==> src/rtl/fv_enc_pkg.sv <==
// Shared parameters and helpers for the FV encryption noise-addition datapath.
// The coefficient type is common with multiplier_top so both ends agree on width.
package fv_enc_pkg;

  localparam int N_DEF  = 4;
  localparam int QW_DEF = 5;
  localparam int Q_DEF  = 29;
  localparam int TW_DEF = 1;
  localparam int EW_DEF = 3;

  typedef logic [QW_DEF-1:0] coef_t;

  // Plaintext scaling factor: floor(q / t) with t = 2^tw.
  function automatic int fv_delta(input int q, input int tw);
    return q / (1 << tw);
  endfunction

endpackage

==> src/rtl/fv_mod_reduce3.sv <==
// Combinational reduction of s < 3Q into [0, Q) using two conditional subtracts.
module fv_mod_reduce3
  import fv_enc_pkg::*;
#(
  parameter int QW = QW_DEF,
  parameter int Q  = Q_DEF
) (
  input  logic [QW+1:0] s_i,
  output logic [QW-1:0] r_o
);

  localparam logic [QW+1:0] Q_X  = (QW+2)'(Q);
  localparam logic [QW+1:0] Q2_X = (QW+2)'(2 * Q);

  logic [QW+1:0] t1;

  always_comb begin
    t1 = s_i;
    if (s_i >= Q2_X) begin
      t1 = s_i - Q_X;
    end
    r_o = QW'(t1);
    if (t1 >= Q_X) begin
      r_o = QW'(t1 - Q_X);
    end
  end

endmodule

==> src/rtl/fv_enc_noise_add.sv <==
// Computes c0 = (z + e + DELTA*m) mod Q over a three-way joined stream,
// through a two-stage elastic pipeline with coefficient indexing and framing check.
module fv_enc_noise_add
  import fv_enc_pkg::*;
#(
  parameter int N  = N_DEF,
  parameter int QW = QW_DEF,
  parameter int Q  = Q_DEF,
  parameter int TW = TW_DEF,
  parameter int EW = EW_DEF
) (
  input  logic          clk,
  input  logic          s_rst,
  input  logic          z_vld_i,
  output logic          z_rdy_o,
  input  logic [QW-1:0] z_data_i,
  input  logic          z_last_i,
  input  logic          e_vld_i,
  output logic          e_rdy_o,
  input  logic [EW-1:0] e_data_i,
  input  logic          e_last_i,
  input  logic          m_vld_i,
  output logic          m_rdy_o,
  input  logic [TW-1:0] m_data_i,
  input  logic          m_last_i,
  output logic          c_vld_o,
  input  logic          c_rdy_i,
  output logic [QW-1:0] c_data_o,
  output logic          c_last_o,
  output logic          err_o
);

  localparam int AW    = QW + 2;
  localparam int IW    = (N > 1) ? $clog2(N) : 1;
  localparam int DELTA = fv_delta(Q, TW);

  localparam logic [AW-1:0] Q_X      = AW'(Q);
  localparam logic [AW-1:0] DELTA_X  = AW'(DELTA);
  localparam logic [IW-1:0] LAST_IDX = IW'(N - 1);

  logic          s1_vld_q, s1_vld_d;
  logic [AW-1:0] s1_sum_q, s1_sum_d;
  logic [AW-1:0] s1_ep_q,  s1_ep_d;
  logic          s1_last_q, s1_last_d;
  logic          c_vld_q,  c_vld_d;
  logic [QW-1:0] c_data_q, c_data_d;
  logic          c_last_q, c_last_d;
  logic [IW-1:0] idx_q,    idx_d;
  logic          err_q,    err_d;

  logic          c_pop;
  logic          s2_load;
  logic          s1_free;
  logic          xfer;
  logic          idx_is_last;
  logic [AW-1:0] z_x;
  logic [AW-1:0] dm_x;
  logic [AW-1:0] e_x;
  logic [AW-1:0] e_map;
  logic [AW-1:0] s_sum;
  logic [QW-1:0] red;

  // Each stage loads when empty or when its content leaves in the same cycle.
  assign c_pop   = c_vld_q & c_rdy_i;
  assign s2_load = s1_vld_q & (~c_vld_q | c_rdy_i);
  assign s1_free = ~s1_vld_q | s2_load;
  assign xfer    = z_vld_i & e_vld_i & m_vld_i & s1_free & ~s_rst;

  assign z_rdy_o = xfer;
  assign e_rdy_o = xfer;
  assign m_rdy_o = xfer;

  assign idx_is_last = (idx_q == LAST_IDX);

  // Negative errors are lifted into [0, Q) so stage 2 only ever adds.
  assign z_x   = AW'(z_data_i);
  assign dm_x  = DELTA_X * AW'(m_data_i);
  assign e_x   = {{(AW-EW){e_data_i[EW-1]}}, e_data_i};
  assign e_map = e_data_i[EW-1] ? (e_x + Q_X) : e_x;
  assign s_sum = s1_sum_q + s1_ep_q;

  fv_mod_reduce3 #(
    .QW(QW),
    .Q (Q)
  ) u_reduce (
    .s_i(s_sum),
    .r_o(red)
  );

  always_comb begin
    s1_vld_d  = s1_vld_q;
    s1_sum_d  = s1_sum_q;
    s1_ep_d   = s1_ep_q;
    s1_last_d = s1_last_q;
    c_vld_d   = c_vld_q;
    c_data_d  = c_data_q;
    c_last_d  = c_last_q;
    idx_d     = idx_q;
    err_d     = err_q;

    if (s1_free) begin
      s1_vld_d = xfer;
    end

    if (xfer) begin
      s1_sum_d  = z_x + dm_x;
      s1_ep_d   = e_map;
      s1_last_d = idx_is_last;
      idx_d     = idx_is_last ? '0 : idx_q + 1'b1;
      // Framing check only flags; it never alters data or index sequencing.
      if ((z_last_i != idx_is_last) || (e_last_i != idx_is_last) ||
          (m_last_i != idx_is_last)) begin
        err_d = 1'b1;
      end
    end

    if (s2_load) begin
      c_vld_d  = 1'b1;
      c_data_d = red;
      c_last_d = s1_last_q;
    end else if (c_pop) begin
      c_vld_d = 1'b0;
    end
  end

  always_ff @(posedge clk) begin
    if (s_rst) begin
      s1_vld_q  <= 1'b0;
      s1_sum_q  <= '0;
      s1_ep_q   <= '0;
      s1_last_q <= 1'b0;
      c_vld_q   <= 1'b0;
      c_data_q  <= '0;
      c_last_q  <= 1'b0;
      idx_q     <= '0;
      err_q     <= 1'b0;
    end else begin
      s1_vld_q  <= s1_vld_d;
      s1_sum_q  <= s1_sum_d;
      s1_ep_q   <= s1_ep_d;
      s1_last_q <= s1_last_d;
      c_vld_q   <= c_vld_d;
      c_data_q  <= c_data_d;
      c_last_q  <= c_last_d;
      idx_q     <= idx_d;
      err_q     <= err_d;
    end
  end

  assign c_vld_o  = c_vld_q;
  assign c_data_o = c_data_q;
  assign c_last_o = c_last_q;
  assign err_o    = err_q;

endmodule

==> config.mk <==
export PLATFORM = asap7
export DESIGN_NAME = fv_enc_noise_add
export DESIGN_NICKNAME = d
export VERILOG_FILES = /design/src/rtl/fv_enc_pkg.sv /design/src/rtl/fv_mod_reduce3.sv /design/src/rtl/fv_enc_noise_add.sv
export SDC_FILE = /design/constraint.sdc
export NUM_CORES = 1
export LEC_CHECK = 0
export ABC_AREA = 0
export BUFFER_PORTS_ARGS = -buffer_cell BUFx2_ASAP7_75t_R
export CAP_MARGIN = 20
export CELL_PAD_IN_SITES_DETAIL_PLACEMENT = 0
export CELL_PAD_IN_SITES_GLOBAL_PLACEMENT = 1
export CORE_ASPECT_RATIO = 0.75
export CORE_MARGIN = 3
export CORE_UTILIZATION = 48
export CORNER = BC
export DETAILED_ROUTE_END_ITERATION = 16
export GPL_ROUTABILITY_DRIVEN = 0
export HOLD_SLACK_MARGIN = 12.0
export PLACE_DENSITY = 0.86
export SYNTH_ARGS = -nofsm -noshare
export SYNTH_HDL_FRONTEND = slang
export SYNTH_SLANG_ARGS = --single-unit
==> constraint.sdc <==
# times in ps, capacitances in fF
create_clock -name clk -period 511 [get_ports clk]
set_input_delay 102.2 -clock clk [delete_from_list [all_inputs] [get_ports clk]]
set_output_delay 102.2 -clock clk [all_outputs]
set_load 10 [all_outputs]
==> metrics.cfg, run 1 <==
[status]
status=finished clean

[power]
peakVddDrop_mv=1.26
power_density_nw_per_um2=5120
total_leakage_power_uw=0.0167

[drt]
num_vias=1546
routedWlPerCell_um=1.73
finalWirelength_um=421
initialDrtViolationCount=29
drc=0
via_per_inst=6.34
dr.pass1.iters=3
ant_nets=0

[cts]
ctsHtreeMaxLevel=1
ctsResizeCount=0
root_buffer=BUFx2
cts_buffer_depth=2
cts_setup_buffers=0
clk_latency_ps=36
cts_buffers=3
cts.sinks=22
cts_tree=done
hold_buffers=0
path_clk_slew_ps=29

[logic_synthesis]
syn_nets=198
ys.flop_type=DFFHQNx1
synth_compound_area_share_pct=24.8
synth_cell_types=35
synth_seq_area_share_pct=28.4
synth_xor_area_share_pct=12.1
synthSimpleGateAreaFrac_pct=24.3
syn_area_um2=22.6
syn_area_per_cell_um2=0.126
synth_comb_area_leader=compound AO/OA/AOI/OAI gates
yosys_warnings=1
synth_cells=179
synthAdderAreaFrac_pct=1.49
async_flop_share_pct=0
ys_ff_latch=22

[grt]
grt_pass1_wl_um=679
gr-total-overflow=0
grt_pass1_vias=1545
grt_max_degree=19
grt_usage_pct=3.12

[critical_path]
critical-path-slowest-cell=BUFx2
path_cells=BUFx2, OR3x1, INVx1, OR3x1, BUFx3, INVx1, BUFx2
max_stage_delay_ps=36
crit_required_ps=409
end_kind=primary output
arrival_ps=259
path_delay_family=buffers and inverters
critPathKind=in2out
crit_buf_inv=5
startpoint_type=primary input
path_max_fanout=18

[die]
io_pins=29
dieWidth_um=13.9
fp.dieArea_um2=166
start_util_pct=50.5
core_area_um2=44.7
rows=21
die-height_um=11.9

[placement]
dp_cells=240
hpwl_um=355
place_ws_ps=153
numPortBuffers=28

[sta]
max_slew_margin_pct=67.9
final-max-slew-violation-count=0
setup_viol=0
fin_ws_ps=150
fin_crit_ps=361
tns_ps=0
hold_viol_final=0
fin_worst_skew_ps=3.09
finalCritPeriodShare_pct=70.7
worstMarginPinSlew_ps=103
rsz0062_at_grt=false
fmax_mhz=2770

[layout]
area_growth_pct=11.8
multi_input_area_um2=14.2
fill_cells=241
stdcell_count=244
regArea_um2=6.42
antenna_cells=0
drive_gt1_share_pct=45.5
fin_nets=222

[min_path]
hold_class=reg2reg

[run]
cap_viol_max_count=0

power breakdown:
group / leakage [uW] / switching [uW] / internal, uW
Sequential: 0.00362 / 2.27 / 67.2
Combinational: 0.0129 / 14.9 / 14.1
Clock: 0.000179 / 21.4 / 9.17
cell usage after synthesis, drive strengths merged (2+ instances only):
master	number	share of area [%]
AND2	6	2.3
AND3	4	1.6
AND4	5	2.3
AO21	4	1.6
AO22	2	1.2
AOI21	5	2.6
BUF	10	4.4
DFFHQN	22	28
INV	23	4.5
NAND2	14	5.4
NAND3	2	1.4
NOR2	9	3.5
OA21	12	5.4
OA211	11	5.7
OA22	2	1.3
OAI21	4	2.1
OR2	6	2.5
OR3	10	3.9
OR4	3	1.4
XNOR2	13	9.3
XOR2	4	2.8
cell families (layout without fill, tap and decap cells):
family,after synthesis,after routing
XOR/XNOR,17,17
flip-flops,22,22
AND/OR/NAND/NOR,59,59
buffers and inverters,33,56
adder cells (fa/ha/maj),2,2
AO/OA/AOI/OAI,46,46
final timing paths:
kind	end	start	slack, ps	cells past startpoint
worst max-delay path	m_rdy_o	c_rdy_i	150	7
worst min-delay path	err_o	err_o	38	1
worst max register to register	c_data_o[3]	s1_ep_q[0]	166	11
worst min register to register	err_o	err_o	38	1
flip-flops by register name, indices dropped and copies added, names as in the netlist:
name       cells
s1_sum_q       6
s1_ep_q        4
s1_last_q      1
c_data_o       5
c_vld_o        1
idx_q          2
c_last_o       1
err_o          1
s1_vld_q       1
per-stage QoR:
step	area (um2)	utilization [%]	hold slack [ps]	total power, uW
2_1_floorplan	22.6	-	35.3	96.1
3_3_place_gp	24.9	55.8	36.2	101
3_5_place_dp	24.9	55.8	37.2	101
4_1_cts	25.2	56.4	38.5	130
5_1_grt	25.2	56.4	40.7	133
6_report	25.2	56.4	38.2	129
cell usage in the layout (no fill, tap or decap), drive strengths merged, types with 2 or more instances in the layout:
master	synthesis	final
OA211	11	11
DFFHQN	22	22
OAI21	4	4
OA21	12	12
INV	23	24
XOR2	4	4
AOI21	5	5
BUF	10	32
OR3	10	10
AO21	4	4
NAND3	2	2
OR4	3	3
NAND2	14	14
NOR2	9	9
AND2	6	6
OR2	6	6
XNOR2	13	13
OA22	2	2
AND4	5	5
AO22	2	2
AND3	4	4
routing by layer:
metal / wire [um] / GRT usage [%]
M2: 152 / 5.91
M3: 184 / 5.65
M6: 0 / 0
M7: 0 / 0
M5: 31 / 1.80
M4: 53 / 2.07
final cells by class:
class	instances	share of cell area (%)
flip-flops and latches	22	25.4
well taps	42	4.86
inverters	23	3.99
clock buffers	3	0.867
clock inverters	1	0.289
repair buffers	29	8.44
multi-input cells	124	56.1
Note: power is estimated with default switching activity, not from simulation.
==> run 2, diff against run 1 <==
- CORE_UTILIZATION: 48 -> 40
- PLACE_DENSITY: 0.86 -> 0.76
- clock period: 511 -> 300 ps (I/O delays scaled with it)
==> run 2 against run 1 <==
Via count increased by 5.3%. Flip-flop and latch count did not move. Register-to-register slack worse by 170 ps. Largest power group unchanged. Count of clock-buffer cells in the layout stayed put. Clock skew is essentially flat.
==> metrics.cfg, run 2 (synthesis results as in run 1) <==
[status]
status=finished clean  ; unchanged

[die]
io_pins=29  ; unchanged
core_area_um2=53.7  ; was 44.7 um2
fp.dieArea_um2=183  ; was 166 um2
start_util_pct=42.1  ; was 50.5%
dieWidth_um=14.7  ; was 13.9 um
rows=23  ; was 21
die-height_um=12.5  ; was 11.9 um

[sta]
finalCritPeriodShare_pct=99.8
final-max-slew-violation-count=0  ; unchanged
hold_viol_final=0  ; unchanged
rsz0062_at_grt=true  ; was false
worstMarginPinSlew_ps=76.0  ; was 103 ps
max_slew_margin_pct=76.2  ; was 67.9%
fin_worst_skew_ps=3.12  ; was 3.09 ps
setup_viol=0  ; unchanged
fmax_mhz=3340
fin_crit_ps=299

[cts]
clk_latency_ps=37  ; was 36 ps
cts_tree=done  ; unchanged
path_clk_slew_ps=30  ; was 29 ps
root_buffer=BUFx2  ; unchanged
cts_buffer_depth=2  ; unchanged
cts_buffers=3  ; unchanged
cts.sinks=22  ; unchanged
ctsHtreeMaxLevel=1  ; unchanged
hold_buffers=0  ; unchanged

[critical_path]
worstReg2RegStart=s1_ep_q[0]  ; unchanged
end_kind=flip-flop  ; was primary output
critPathKind=reg2reg  ; was in2out
startpoint_type=flip-flop  ; was primary input
path_max_fanout=4  ; was 18
crit_required_ps=337  ; was 409 ps
critical-path-slowest-cell=DFFHQNx1  ; was BUFx2
startpoint=s1_ep_q[0]  ; was c_rdy_i
arrival_ps=336  ; was 259 ps
max_stage_delay_ps=42  ; was 36 ps
path_cells=OR2x2, FAx1, INVx1, MAJx2, OR4x1, OA211x2, OA33x2, OR3x1, XNOR2x1, AO221x1, OA211x2  ; was BUFx2, OR3x1, INVx1, OR3x1, BUFx3, INVx1, BUFx2
cpMostUsedCell=OA211x2

[layout]
fin_util_pct=49.8  ; was 56.4%
most-common-layout-cells=BUFx2 (31), INVx1 (23), DFFHQNx1 (22)  ; unchanged
antenna_cells=0  ; unchanged
top_register=s1_sum_q  ; unchanged
fin_nets=238  ; was 222
fill_cells=281  ; was 241
drive_gt1_share_pct=49.5  ; was 45.5%
final_common_cell=BUFx2  ; unchanged
area_growth_pct=18.5  ; was 11.8%
stdcell_count=264  ; was 244
largest_reg_flops=6  ; unchanged

[power]
power_frac_comb_pct=24.0  ; was 22.5%
swShare_pct=30.0  ; was 29.9%
pwr-share-seq_pct=52.4  ; was 53.8%
clockPowerShare_pct=23.6  ; was 23.7%
peakVddDrop_mv=2.46  ; was 1.26 mV
p_switching_uw=67.3  ; was 38.6 uW
total_leakage_power_uw=0.0188  ; was 0.0167 uW
power_density_nw_per_um2=8380  ; was 5120 nW/um2
internal-power_uw=157  ; was 90.5 uW

[min_path]
hold_class=reg2reg  ; unchanged
hp-start=err_o  ; unchanged

[grt]
gr-total-overflow=0  ; unchanged
grt_usage_pct=2.91  ; was 3.12%
grt_pass1_vias=1507  ; was 1545
grt_max_degree=18  ; was 19
grt_pass1_wl_um=695  ; was 679 um

[run]
cap_viol_max_count=0  ; unchanged

[drt]
num_vias=1628  ; was 1546
drc=0  ; unchanged
routed.top_layer=M5  ; unchanged
dr_wl_m4_um=52  ; was 53 um
route.m3.wl_um=196  ; was 184 um
via_per_inst=6.17  ; was 6.34
dr.pass1.iters=2  ; was 3
finalWirelength_um=434  ; was 421 um
drt-m2-wl_um=163  ; was 152 um
routedWlPerCell_um=1.64  ; was 1.73 um
ant_nets=0  ; unchanged
initialDrtViolationCount=16  ; was 29

[placement]
hpwl_um=368  ; was 355 um
numPortBuffers=28  ; unchanged
dp_cells=259  ; was 240

-- run 2: changes by cell type in the layout (fill, tap and decap cells not counted), sizes merged --
cell / previous run / this run
BUF: 32 / 48
-- run 2: final cells by class --
type                            instances  area, um2  area share [%]
Sequential cell                        22       6.42            24.0
Tap cell                               46       1.34            5.02
Multi-Input combinational cell        124       14.2            52.9
Clock inverter                          1     0.0729           0.273
Inverter                               23       1.01            3.76
Timing Repair Buffer                   45       3.53            13.2
Clock buffer                            3      0.219           0.818
-- run 2: worst max-delay path, delay by kind of cell, from the launching register on --
kind / cells / cell delay, ps
DFF: 1 / 42
adders and majority gates: 2 / 42
xor gates and xnor gates: 1 / 22
and+or+nand+nor: 3 / 72
buffers and inverters: 1 / 14
AOI/OAI and AO/OA: 4 / 108
-- run 2: metrics by stage --
| step | setup slack (ps) | area, um2 | hold WS (ps) | power [uW] | setup TNS [ps] |
|---|---|---|---|---|---|
| 6_report | 0.532 | 26.7 | 38.7 | 224 | 0 |
| 5_1_grt | -7.93 | 26.7 | 37.9 | 230 | -17.1 |
| 4_1_cts | 0.00583 | 26.7 | 37.3 | 226 | 0 |
| 3_5_place_dp | -2.70 | 26.4 | 37.2 | 176 | -2.70 |
| 3_3_place_gp | 0.690 | 26.4 | 36.0 | 175 | 0 |
| 2_1_floorplan | -34.8 | 22.6 | 35.3 | 164 | -82.6 |
-- run 2: metal layers --
| metal | track usage [%] | up-vias |
|---|---|---|
| M5 | 1.41 | 0 |
| M7 | 0 | - |
| M4 | 2.00 | 13 |
| M1 | - | 682 |
| M3 | 5.16 | 59 |
| M6 | 0 | 0 |
| M2 | 5.73 | 874 |
-- run 2: path summary, 6_finish.rpt --
kind                               endpoint  slack (ps)  depth (start not counted)
worst max-delay path            c_data_o[3]         0.5                         11
worst min-delay path                  err_o          39                          1
worst max register to register  c_data_o[3]         0.5                         11
worst min register to register        err_o          39                          1
-- run 2: power groups by stage --
stage	Clock [uW]	Sequential, uW	Combinational [uW]
finish	52.9	117	53.6
detailed placement	0	122	53.9
global route	56.9	118	55.8
floorplan	0	121	42.3
global placement	0	122	53.2
CTS	54.2	117	54.0
-- run 2: timing repair --
| item | 4_1_cts | 5_1_grt |
|---|---|---|
| setup buffers | 0 | 1 |
| gates resized for setup | 0 | 0 |
| setup endpoints to repair | 0 | 3 |
